File: config.mk
export PLATFORM = asap7
export DESIGN_NAME = rv64i_control_unit
export DESIGN_NICKNAME = d
export VERILOG_FILES = /design/src/rtl/rv64i_control_unit.sv
export SDC_FILE = /design/constraint.sdc
export NUM_CORES = 1
export LEC_CHECK = 0
export BUFFER_PORTS_ARGS = -buffer_cell BUFx2_ASAP7_75t_R
export CORE_UTILIZATION = 45
export CORNER = TC
export DETAILED_ROUTE_END_ITERATION = 8
export PLACE_DENSITY_LB_ADDON = 0.12
export SLEW_MARGIN = 20
export SYNTH_ARGS = -nofsm -noshare
export SYNTH_HDL_FRONTEND = slang
export SYNTH_SLANG_ARGS = --single-unit
File: constraint.sdc
# times in ps, capacitances in fF
create_clock -name clock -period 280 [get_ports clock]
set_input_delay 0 -clock clock [delete_from_list [all_inputs] [get_ports clock]]
set_output_delay 0 -clock clock [all_outputs]
set_load 2 [all_outputs]
File: src/rtl/rv64i_control_unit.sv
// Multicycle control FSM for the RV64I core: fetch, decode, execute, mem.
// Ports: clock/reset, imem and dmem handshakes, opcode/funct fields, ALU flags, datapath selects.
module rv64i_control_unit (
  input  logic       clock,
  input  logic       reset,
  output logic       instruction_mem_enable,
  input  logic       instruction_mem_busy,
  output logic       data_mem_enable,
  output logic [7:0] data_mem_byte_write_enable,
  input  logic       data_mem_busy,
  input  logic [6:0] opcode,
  input  logic [2:0] funct3,
  input  logic [6:0] funct7,
  input  logic       zero,
  input  logic       negative,
  input  logic       carry_out,
  input  logic       overflow,
  output logic       alua_src,
  output logic       alub_src,
  output logic       aluy_src,
  output logic [2:0] alu_src,
  output logic       sub,
  output logic       arithmetic,
  output logic       alupc_src,
  output logic       pc_src,
  output logic       pc_enable,
  output logic [2:0] read_data_src,
  output logic [1:0] write_register_src,
  output logic       write_register_enable
);

  typedef enum logic [2:0] {
    IDLE,
    FETCH,
    DECODE,
    EXECUTE,
    MEM_DONE
  } state_t;

  localparam logic [6:0] OP_R    = 7'b0110011;
  localparam logic [6:0] OP_I    = 7'b0010011;
  localparam logic [6:0] OP_R32  = 7'b0111011;
  localparam logic [6:0] OP_I32  = 7'b0011011;
  localparam logic [6:0] OP_LUI  = 7'b0110111;
  localparam logic [6:0] OP_AUI  = 7'b0010111;
  localparam logic [6:0] OP_JAL  = 7'b1101111;
  localparam logic [6:0] OP_JALR = 7'b1100111;
  localparam logic [6:0] OP_BR   = 7'b1100011;
  localparam logic [6:0] OP_LD   = 7'b0000011;
  localparam logic [6:0] OP_ST   = 7'b0100011;

  state_t state;
  state_t state_n;
  logic   seen;
  logic   seen_n;

  logic is_r, is_i, is_r32, is_i32;
  logic is_alu, is_load, is_store, is_mem;
  logic take;
  logic [7:0] lanes;
  logic unused_funct7;

  assign unused_funct7 = ^{funct7[6], funct7[4:0]};

  assign is_r     = opcode == OP_R;
  assign is_i     = opcode == OP_I;
  assign is_r32   = opcode == OP_R32;
  assign is_i32   = opcode == OP_I32;
  assign is_alu   = is_r | is_i | is_r32 | is_i32;
  assign is_load  = opcode == OP_LD;
  assign is_store = opcode == OP_ST;
  assign is_mem   = is_load | is_store;

  // Branch condition from the flags of rs1 - rs2; funct3[0] inverts.
  always_comb begin
    take = 1'b0;
    case (funct3[2:1])
      2'b00:   take = zero ^ funct3[0];
      2'b10:   take = negative ^ overflow ^ funct3[0];
      2'b11:   take = carry_out == funct3[0];
      default: take = 1'b0;
    endcase
  end

  always_comb begin
    lanes = 8'h00;
    case (funct3[1:0])
      2'b00:   lanes = 8'h01;
      2'b01:   lanes = 8'h03;
      2'b10:   lanes = 8'h0F;
      default: lanes = 8'hFF;
    endcase
  end

  always_ff @(posedge clock) begin
    if (!reset) begin
      state <= IDLE;
      seen  <= 1'b0;
    end else begin
      state <= state_n;
      seen  <= seen_n;
    end
  end

  always_comb begin
    state_n                    = state;
    seen_n                     = seen;
    instruction_mem_enable     = 1'b0;
    data_mem_enable            = 1'b0;
    data_mem_byte_write_enable = 8'h00;
    alua_src                   = 1'b0;
    alub_src                   = 1'b0;
    aluy_src                   = 1'b0;
    alu_src                    = 3'b000;
    sub                        = 1'b0;
    arithmetic                 = 1'b0;
    alupc_src                  = 1'b0;
    pc_src                     = 1'b0;
    pc_enable                  = 1'b0;
    read_data_src              = 3'b000;
    write_register_src         = 2'b00;
    write_register_enable      = 1'b0;

    // Selects stay valid through MEM_DONE so the load result path holds.
    if (state == EXECUTE || state == MEM_DONE) begin
      unique case (1'b1)
        is_alu: begin
          alu_src    = funct3;
          alub_src   = is_i | is_i32;
          aluy_src   = is_r32 | is_i32;
          sub        = (funct3[2:1] == 2'b01) |
                       ((funct3 == 3'b000) & funct7[5] & (is_r | is_r32));
          arithmetic = (funct3 == 3'b101) & funct7[5];
          write_register_enable = 1'b1;
        end
        opcode == OP_LUI: begin
          write_register_src    = 2'b11;
          write_register_enable = 1'b1;
        end
        opcode == OP_AUI: begin
          alua_src              = 1'b1;
          alub_src              = 1'b1;
          write_register_enable = 1'b1;
        end
        opcode == OP_JAL: begin
          pc_src                = 1'b1;
          write_register_src    = 2'b10;
          write_register_enable = 1'b1;
        end
        opcode == OP_JALR: begin
          alub_src              = 1'b1;
          pc_src                = 1'b1;
          alupc_src             = 1'b1;
          write_register_src    = 2'b10;
          write_register_enable = 1'b1;
        end
        opcode == OP_BR: begin
          sub    = 1'b1;
          pc_src = take;
        end
        is_load: begin
          alub_src           = 1'b1;
          read_data_src      = funct3;
          write_register_src = 2'b01;
        end
        is_store: begin
          alub_src = 1'b1;
        end
        default: begin
        end
      endcase
    end

    unique case (state)
      IDLE: begin
        state_n = FETCH;
        seen_n  = 1'b0;
      end
      FETCH: begin
        instruction_mem_enable = 1'b1;
        if (instruction_mem_busy) begin
          seen_n = 1'b1;
        end else if (seen) begin
          seen_n  = 1'b0;
          state_n = DECODE;
        end
      end
      DECODE: begin
        state_n = EXECUTE;
      end
      EXECUTE: begin
        if (is_mem) begin
          data_mem_enable       = 1'b1;
          write_register_enable = 1'b0;
          if (is_store) begin
            data_mem_byte_write_enable = lanes;
          end
          if (data_mem_busy) begin
            seen_n = 1'b1;
          end else if (seen) begin
            seen_n  = 1'b0;
            state_n = MEM_DONE;
          end
        end else begin
          pc_enable = 1'b1;
          state_n   = FETCH;
        end
      end
      MEM_DONE: begin
        pc_enable             = 1'b1;
        write_register_enable = is_load;
        state_n               = FETCH;
      end
      default: begin
        state_n = IDLE;
        seen_n  = 1'b0;
      end
    endcase
  end

endmodule

==> summary.txt, run 1 <==
Job
  – Max cap viols: 0

Logic synthesis
  – Seq/Total Area, Yosys: 10.1%
  – Syn Nets: 130
  – Yosys warns: 1
  – Post-Syn Area: 11.6 sq um
  – Netlist cell types: 33
  – Syn Area/Cell: 0.110 sq um
  – Yosys reg bits: 4
  – Gate Count Post-Synth: 105

STA
  – Worst Max-Slew Pin Slew: 92.4 ps
  – Final-report hold violation count: 0
  – FMAX: 3720 MHz
  – Worst slew margin: 71.1%
  – Slew Limit Fails: 0
  – Crit share post-route: 96.1%
  – Final setup fails: 0
  – Setup_tns: 0 ps
  – Clock skew: 1.27 ps
  – RSZ-0062 raised after global routing: no
  – Fin crit period: 269 ps

Route
  – Drt pass-1 iters: 4
  – Initial DRC count: 30
  – Final ANT Viol Nets: 0
  – WL final: 257 um
  – Vias per inst: 6.09
  – # DRC: 0
  – Wirelength per Cell: 1.42 um
  – Vias post-DR: 1102

Global route
  – Total gr overflow: 0
  – GRT Overall Usage: 6.18%
  – GRT M4 Usage: 1.75%
  – Largest net degree at the start of global routing: 14
  – First-pass GRT wire length: 413 um
  – Global-route M3 utilization: 11.9%
  – Top Usage Layer GRT: M2
  – Vias in the first global route: 1048
  – Grt M2 use: 13.1%

Critical path
  – Crit path kind: reg2out
  – Critical path fanouts, max: 13
  – WP data required: 280 ps
  – Element type at the critical path start: flop
  – CP Data Arrival Time: 269 ps
  – CP endpoint kind: output port

Finish
  – Final Net Count: 172
  – Fin util: 62.2%
  – Share of cells above drive strength 1: 64.1%
  – Layout filler cell count: 156
  – Post-Layout Cell Count: 181
  – Area Overhead vs Synth: 31.4%
  – Antenna fix cells: 0

Power and ir drop
  – Switch share: 33.0%
  – Seq pwr share: 31.2%
  – P_int: 0.0000407 W
  – Power per standard cell area: 4000 mW/mm^2
  – Sw Pwr: 0.0000200 W
  – Worst vdd ir: 2.60 mV
  – Clock Power Share: 28.4%
  – Comb power frac: 40.3%
  – Pleak: 15.6 nW

Clocking
  – Setup bufs post-CTS: 0
  – Worst-Skew Late Latency: 34 ps
  – Post-CTS Resized: 0
  – Reg clk slew, reported paths: 9 ps
  – Root buffer cell: BUFx2
  – Number of clock sinks: 4
  – Post-cts hold buffer count: 2
  – Total CTS buffers: 3
  – Longest Clk Path Bufs: 2
  – Number of H-tree levels: 1
  – CTS tree: done

Min path
  – Worst min-delay path category: in2reg

Place
  – I/O Buffers: 45
  – RD Place Congestion: 0.471
  – Inst Count DP: 176
  – Hpwl dp: 219 um

Floorplanning
  – Num ports: 52
  – Chip height: 7.07 um
  – Die area: 50.0 sq um
  – Core area: 24.4 sq um
  – Effective utilization at floorplan: 47.4%
  – Die Span X: 7.07 um
  – Cell row count: 18

Status
  – Outcome: finished clean
## worst max-delay path: stages (launching register included)
cell and delay (ps):
DFFHQNx1 84, INVx6 24, AND3x2 40, OR2x6 31, AND4x1 31, BUFx2 22
## placed cells by master, fill, tap and decap left out
master and instances:
AND5x1 4, OR3x1 2, AND4x1 5, NOR2x2 2, OR2x2 2, INVx6 1
OA211x2 2, AO22x1 2, OR2x6 1, AO32x1 3, NOR2x1 1, XNOR2x2 1
OA31x2 1, OA21x2 8, OR4x1 1, DFFHQNx1 4, NAND3x1 1, AO211x2 1
AO31x2 1, AND3x2 10, AND2x4 1, BUFx2 50, AND3x1 6, AND3x4 1
INVx2 1, NAND2x1 4, AOI22x1 1, AND2x2 8, XOR2x2 2, AO21x1 7
INVx1 11
## path summary, 6_finish.rpt
path	end	cells after the start	startpoint	slack [ps]
worst max register to register	state[1]	4	state[1]	57
worst min register to register	seen	3	seen	86
worst max-delay path	arithmetic	5	state[1]	11
worst min-delay path	state[0]	3	reset	9
## cell usage after synthesis
master,number,area (sq um)
AND2x2,8,0.700
AND2x4,1,0.146
AND3x1,6,0.525
AND3x2,10,1.02
AND3x4,1,0.204
AND4x1,5,0.510
AND5x1,4,0.467
AO211x2,1,0.233
AO21x1,7,0.612
AO22x1,2,0.262
AO31x2,1,0.233
AO32x1,3,0.350
AOI22x1,1,0.146
BUFx12f,1,0.262
BUFx2,7,0.510
BUFx6f,2,0.292
DFFHQNx1,4,1.17
INVx1,11,0.481
INVx2,1,0.0583
INVx6,1,0.117
NAND2x1,4,0.350
NAND3x1,1,0.160
NOR2x1,1,0.0875
NOR2x2,2,0.292
OA211x2,2,0.233
OA21x2,8,0.816
OA31x2,1,0.219
OR2x2,2,0.175
OR2x6,1,0.175
OR3x1,2,0.175
OR4x1,1,0.102
XNOR2x2,1,0.160
XOR2x2,2,0.321
## power by group through the flow
stage               Clock (W)  Sequential, W  Combinational [W]
floorplan                   0      0.0000189          0.0000170
detailed placement          0      0.0000193          0.0000243
global route        0.0000187      0.0000190          0.0000257
CTS                 0.0000175      0.0000190          0.0000245
global placement            0      0.0000193          0.0000240
finish              0.0000172      0.0000190          0.0000245
## metrics by stage
step           setup WS (ps)  power (W)  instance area (sq um)  hold WS, ps
6_report                11.0  0.0000607                   15.2         8.68
5_1_grt                 1.62  0.0000633                   15.2         7.00
4_1_cts                 10.7  0.0000610                   15.2         7.73
3_5_place_dp            48.7  0.0000435                   14.8         27.3
3_3_place_gp            48.5  0.0000433                   14.8         26.6
2_1_floorplan           58.1  0.0000359                   11.6         2.05
## cells by family (layout without fill, tap and decap cells)
family	Yosys count	in the layout	share of synthesized area [%]
buffers and inverters	23	63	14.9
xor gates and xnor gates	3	3	4.16
and+or+nand+nor	49	49	44.0
AOI/OAI and AO/OA	26	26	26.9
DFF	4	4	10.1
## metal layers
layer | vias up | share of wire [%] | wire length, um
M7 | - | 0 | 0
M6 | 0 | 0 | 0
M5 | 0 | 7.4 | 19
M4 | 29 | 8.9 | 23
M3 | 76 | 46 | 118
M2 | 541 | 38 | 97
M1 | 456 | - | -
## sequential cells by signal, indices dropped and copies added (netlist names)
name,count
state,3
seen,1
## layout make-up
class                           instances  area [sq um]  area share (%)
Tap cell                               36          1.05            6.91
Sequential cell                         4          1.17            7.68
Timing Repair Buffer                   47          3.43            22.6
Inverter                               13         0.656            4.32
Multi-Input combinational cell         78          8.68            57.1
Clock buffer                            3         0.219            1.44
Note: power is estimated with default switching activity, not from simulation.
==> inputs of run 2 (changes only) <==
--- a/config.mk
+++ b/config.mk
@@ -5,6 +5,7 @@
 export SDC_FILE = /design/constraint.sdc
 export NUM_CORES = 1
 export LEC_CHECK = 0
+export ABC_AREA = 1
 export BUFFER_PORTS_ARGS = -buffer_cell BUFx2_ASAP7_75t_R
 export CORE_UTILIZATION = 45
 export CORNER = TC
==> run 2 against run 1 <==
  * Power rose by 81%
  * Clock power rose by 3%
  * Via count fell by 5.8%
  * Register-to-register slack got worse by 16 ps
  * Core utilization rose by 2.4 points
  * First-iteration DRC count fell by 47%
  * Clock skew rose by 0.30 ps
  * Non-clock buffer count rose by 1
  * Sequential power rose by 39%
  * Synthesized cell count rose by 7.6%
  * Largest power group unchanged
==> summary.txt, run 2 <==
Finish
  – Max reg flops: 3
  – Final Net Count: 185
  – Fin util: 64.7%
  – Most common cell after layout, fill and taps aside: BUFx2
  – Post-Layout Cell Count: 194
  – Multi-input gate area: 8.57 sq um
  – Largest Register: state
  – Area Overhead vs Synth: 37.7%
  – Seq. cell area: 1.18 sq um
  – Layout filler cell count: 164
  – Commonest non-fill, non-tap cells in the layout: BUFx2, INVx1, AND3x1, NAND2x1, AOI21x1
  – Antenna fix cells: 0
  – Share of cells above drive strength 1: 48.1%
  – Largest registers: state: 3 flops, seen: 1 flops

STA
  – Final-report hold violation count: 0
  – FMAX: 3820 MHz
  – Fin crit period: 262 ps
  – Final setup fails: 0
  – Crit share post-route: 93.5%
  – Clock skew: 1.57 ps
  – RSZ-0062 raised after global routing: no
  – Slew Limit Fails: 0
  – Worst slew margin: 83.9%
  – Setup_tns: 0 ps
  – Worst Max-Slew Pin Slew: 51.4 ps

Critical path
  – CP endpoint kind: output port
  – Crit path kind: reg2out
  – WP data required: 280 ps
  – Element type at the critical path start: flop
  – Critical path fanouts, max: 9
  – CP Data Arrival Time: 262 ps

Clocking
  – Number of H-tree levels: 1
  – Worst-Skew Late Latency: 35 ps
  – Number of clock sinks: 4
  – Root buffer cell: BUFx2
  – CTS tree: done
  – Reg clk slew, reported paths: 10 ps
  – Longest Clk Path Bufs: 2
  – Total CTS buffers: 3

Route
  – Length of routed M4 wiring: 19 um
  – Wirelength per Cell: 1.28 um
  – Final ANT Viol Nets: 0
  – Initial DRC count: 16
  – Vias per inst: 5.35
  – Total routed wire length on the M2 layer: 96 um
  – Vias post-DR: 1038
  – Drt pass-1 iters: 2
  – WL M3: 114 um
  – WL final: 249 um
  – # DRC: 0

Floorplanning
  – Cell row count: 18
  – Core area: 24.1 sq um
  – Chip height: 7.02 um
  – Die Span X: 7.02 um
  – Effective utilization at floorplan: 47.0%
  – Num ports: 52
  – Die area: 49.3 sq um

Logic synthesis
  – Post-Syn Area: 11.3 sq um
  – Netlist cell types: 27
  – Synth top area cells: DFFHQNx1, AOI21x1, AND3x1, NAND2x1, OAI21x1
  – Share of the synthesized area in the top cell type: 10.3%
  – Post-synthesis compound-gate area fraction: 21.1%
  – Asr flop ratio synth: 0%
  – Yosys warns: 1
  – Most common flop cell mapped by yosys: DFFHQNx1
  – Syn Area/Cell: 0.100 sq um
  – Area share of fa/ha/maj cells after synthesis: 0%
  – Gate Count Post-Synth: 113
  – Most frequent cell after synthesis: INVx1
  – Post-synth top cells: INVx1, AND3x1, NAND2x1, AOI21x1, OAI21x1
  – Simple-gate share of the synthesized area: 51.7%
  – Yosys reg bits: 4
  – Top cell type by total area after synthesis: DFFHQNx1
  – Seq/Total Area, Yosys: 10.3%
  – Syn Nets: 138
  – Largest family of logic cells by synthesized area: simple AND/OR/NAND/NOR gates
  – XOR/XNOR share of the synthesized area: 2.83%

Status
  – Outcome: finished clean

Place
  – Hpwl dp: 229 um
  – RD Place Congestion: 0.505
  – Inst Count DP: 188
  – I/O Buffers: 45

Global route
  – Largest net degree at the start of global routing: 10
  – Vias in the first global route: 1049
  – GRT Overall Usage: 6.43%
  – First-pass GRT wire length: 417 um
  – Total gr overflow: 0

Job
  – Max cap viols: 0

Power and ir drop
  – Worst vdd ir: 4.10 mV
  – Power per standard cell area: 7040 mW/mm^2
  – Pleak: 14.4 nW
  – Final Power: 0.000110 W

Min path
  – Worst min-delay path category: in2reg
==> run 2: changes by cell type after synthesis, moves of 4 or more <==
cell,delta
OAI21x1,+8
AND5x1,-4
AO21x1,-6
NOR2x1,+5
INVx1,+9
AND3x2,-8
AOI21x1,+10
NAND2x1,+9
AND3x1,+7
OA21x2,-7
==> run 2: metrics by stage <==
stage | setup slack, ps | area [sq um] | hold WS, ps
global route | 7.79 | 15.6 | 13.7
finish | 18.1 | 15.6 | 11.6
floorplan | 44.4 | 11.3 | 3.61
detailed placement | 34.4 | 15.1 | 22.8
CTS | 1.69 | 15.4 | 1.69
global placement | 37.7 | 15.1 | 22.5
==> run 2: kinds of logic after synthesis <==
family,after synthesis
and+or+nand+nor,57
xor gates and xnor gates,2
AOI/OAI and AO/OA,21
DFF,4
buffers and inverters,29
==> run 2: worst paths after layout <==
check	start	endpoint	slack (ps)	depth (start not counted)
worst max-delay path	state[2]	arithmetic	18	6
worst min-delay path	instruction_mem_busy	seen	12	5
worst max register to register	state[2]	state[2]	41	7
worst min register to register	seen	state[0]	71	2
==> run 2: area by class of cell <==
type | count | area share [%]
sequential | 4 | 7.56
tap | 36 | 6.72
inverter | 23 | 6.91
timing repair buffer | 48 | 22.5
clock buffer | 3 | 1.40
multi-input combinational | 80 | 54.9
==> run 2: timing repair <==
item | 4_1_cts | 5_1_grt
hold buffers | 1 | 1
hold endpoints to repair | 4 | 1
resized for setup | 0 | 1
endpoints found under the setup margin | 0 | 14
setup buffers | 0 | 1
==> run 2: report_power, final <==
group,switching (W),total (W),internal (W)
registers,0.00000395,0.0000264,0.0000224
logic,0.0000404,0.0000660,0.0000255
clock network,0.00000689,0.0000177,0.0000108
total,0.0000513,0.000110,0.0000587
==> run 2: metal layers <==
| metal | vias up | global-route usage [%] | part of all wire, % |
|---|---|---|---|
| M5 | 0 | 3.70 | 7.2 |
| M6 | 0 | 0 | 0 |
| M2 | 508 | 13.3 | 39 |
| M3 | 62 | 12.4 | 46 |
| M4 | 21 | 2.27 | 7.6 |
| M1 | 447 | - | - |
| M7 | - | 0 | 0 |
==> run 2: critical path: stages, from the launching register on <==
cell      delay [ps]
DFFHQNx2          73
NAND2x2           22
NOR2x2            20
AO21x2            43
AND3x4            31
AND3x2            16
BUFx2             20
==> inputs of run 3 (changes only) <==
==> constraint.sdc (replaced) <==
# times in ps, capacitances in fF
create_clock -name clock -period 270 [get_ports clock]
set_input_delay 0 -clock clock [delete_from_list [all_inputs] [get_ports clock]]
set_output_delay 0 -clock clock [all_outputs]
set_load 2 [all_outputs]
==> run 3 against run 2 <==
  * Largest power group unchanged
  * Worst setup slack got worse by 11 ps
  * Non-clock buffer count increased by 1
  * Sequential share of layout area decreased by 0.20 points
  * Die area unchanged
  * Global-route usage decreased by 0.25 points
  * Wire length decreased by 2.0%
  * Largest cell class unchanged
  * Cell count increased by 0.52%
  * Worst hold slack got worse by 7.7 ps
==> summary.txt, run 3 (same netlist as run 2, synthesis figures left out) <==
Status
  – Outcome: finished clean

Finish
  – Share of cells above drive strength 1: 48.4%
  – Area Overhead vs Synth: 39.7%
  – Max reg flops: 3
  – Seq. cell area: 1.17 sq um
  – Largest registers: state: 3 flops, seen: 1 flops
  – Multi-input gate area: 8.70 sq um
  – Commonest non-fill, non-tap cells in the layout: BUFx2, INVx1, AND3x1, NAND2x1, AOI21x1
  – Largest Register: state
  – Antenna fix cells: 0
  – Final Net Count: 186
  – Most common cell after layout, fill and taps aside: BUFx2
  – Layout filler cell count: 167
  – Fin util: 65.6%

Critical path
  – RR Startpoint: state[0]
  – Family with the most delay on the worst path: simple AND/OR/NAND/NOR gates
  – WP depth: 7
  – WP data required: 270 ps
  – Element type at the critical path start: flop
  – CP Data Arrival Time: 263 ps
  – CP endpoint: arithmetic
  – Worst reg-to-reg setup slack: 40 ps
  – Crit-path max cell delay: 62 ps
  – R2R Path End: state[2]
  – CP Cell Sequence: INVx3 > NAND2x2 > NOR2x2 > AO21x2 > AND3x4 > AND3x2 > BUFx2
  – Crit path launch: state[0]
  – CP Buf/Inv Count: 2
  – Crit path kind: reg2out
  – Critical path fanouts, max: 6
  – R2R depth: 7
  – CP endpoint kind: output port
  – Critical path's slowest cell: DFFHQNx1

Power and ir drop
  – P_int: 0.0000604 W
  – Switch share: 47.1%
  – Sw Pwr: 0.0000537 W
  – Worst vdd ir: 5.97 mV
  – Power per standard cell area: 7210 mW/mm^2
  – Seq pwr share: 23.9%
  – Comb power frac: 60.4%
  – Clock Power Share: 15.7%
  – Pleak: 14.9 nW

Place
  – Place WS: 38.2 ps
  – Hpwl dp: 224 um
  – I/O Buffers: 45
  – RD Place Congestion: 0.505

Clocking
  – CTS tree: done
  – Worst-Skew Late Latency: 34 ps
  – Total CTS buffers: 3
  – Number of H-tree levels: 1
  – Root buffer cell: BUFx2
  – Number of clock sinks: 4
  – Longest Clk Path Bufs: 2
  – Reg clk slew, reported paths: 10 ps

Floorplanning
  – Chip height: 7.02 um
  – Die area: 49.3 sq um
  – Core area: 24.1 sq um
  – Effective utilization at floorplan: 47.0%
  – Die Span X: 7.02 um
  – Cell row count: 18
  – Num ports: 52

Route
  – DR top layer: M5
  – Final ANT Viol Nets: 0
  – Vias per inst: 5.47
  – Drt pass-1 iters: 2
  – Vias post-DR: 1067
  – Length of routed M4 wiring: 20 um
  – WL final: 244 um
  – Total routed wire length on the M2 layer: 96 um
  – WL M3: 114 um
  – # DRC: 0
  – Initial DRC count: 5
  – Wirelength per Cell: 1.25 um

STA
  – RSZ-0062 raised after global routing: yes
  – Crit share post-route: 97.5%
  – Setup WS post-layout: 6.78 ps
  – Worst slew margin: 83.8%
  – Final setup fails: 0
  – Final-report hold violation count: 0
  – Worst Max-Slew Pin Slew: 51.7 ps
  – Slew Limit Fails: 0
  – Clock skew: 1.03 ps
  – FMAX: 3800 MHz
  – Fin crit period: 263 ps

Global route
  – Vias in the first global route: 1038
  – GRT Overall Usage: 6.18%
  – First-pass GRT wire length: 410 um
  – Total gr overflow: 0
  – Largest net degree at the start of global routing: 10

Job
  – Max cap viols: 0

Min path
  – Worst min-delay path category: in2reg
-- run 3: repair_timing --
item | CTS | global route
hold endpoints to repair | 4 | 0
hold buffers | 1 | 0
resized for setup | 0 | 2
setup endpoints to repair | 0 | 11
setup buffers | 0 | 2
-- run 3: worst register-to-register path: stages, from the launching register on --
cell and delay [ps]:
DFFHQNx1 62, INVx3 12, NAND2x2 20, NOR2x2 26
NAND2x1 20, OAI21x1 18, AOI21x1 26, AND3x2 33
-- run 3: area by class of cell --
class,count,share of cell area [%]
Timing Repair Buffer,49,22.8
Sequential cell,4,7.36
Inverter,23,6.90
Multi-Input combinational cell,80,54.9
Tap cell,36,6.62
Clock buffer,3,1.38
-- run 3: how the worst min path moves through the flow --
stage                      from       end  slack, ps  cells past startpoint
after floorplan           reset  state[2]          4                      1
after global placement    reset  state[2]         23                      2
after detailed placement  reset  state[2]         23                      2
after CTS                 reset  state[2]          4                      3
after global routing      reset  state[2]          3                      3
final                     reset  state[2]          4                      3
-- run 3: power groups by stage --
stage	clock network (W)	registers, W	logic, W
2_1_floorplan	0	0.0000275	0.0000552
3_3_place_gp	0	0.0000276	0.0000657
3_5_place_dp	0	0.0000278	0.0000662
4_1_cts	0.0000180	0.0000274	0.0000666
5_1_grt	0.0000190	0.0000276	0.0000726
6_report	0.0000179	0.0000273	0.0000690
-- run 3: metal layers --
metal | vias up | GRT usage (%)
M1 | 448 | -
M7 | - | 0
M6 | 0 | 0
M2 | 528 | 13.2
M5 | 0 | 2.41
M4 | 19 | 2.27
M3 | 72 | 12.3
-- run 3: stage by stage --
stage	setup TNS, ps	instance area (sq um)	hold slack (ps)	total power (W)	std cells
global route	-1.81	15.8	2.97	0.000119	195
global placement	0	15.2	22.7	0.0000933	189
floorplan	0	11.3	3.61	0.0000827	113
detailed placement	0	15.2	23.1	0.0000940	189
CTS	0	15.5	3.66	0.000112	193
finish	0	15.8	3.85	0.000114	195
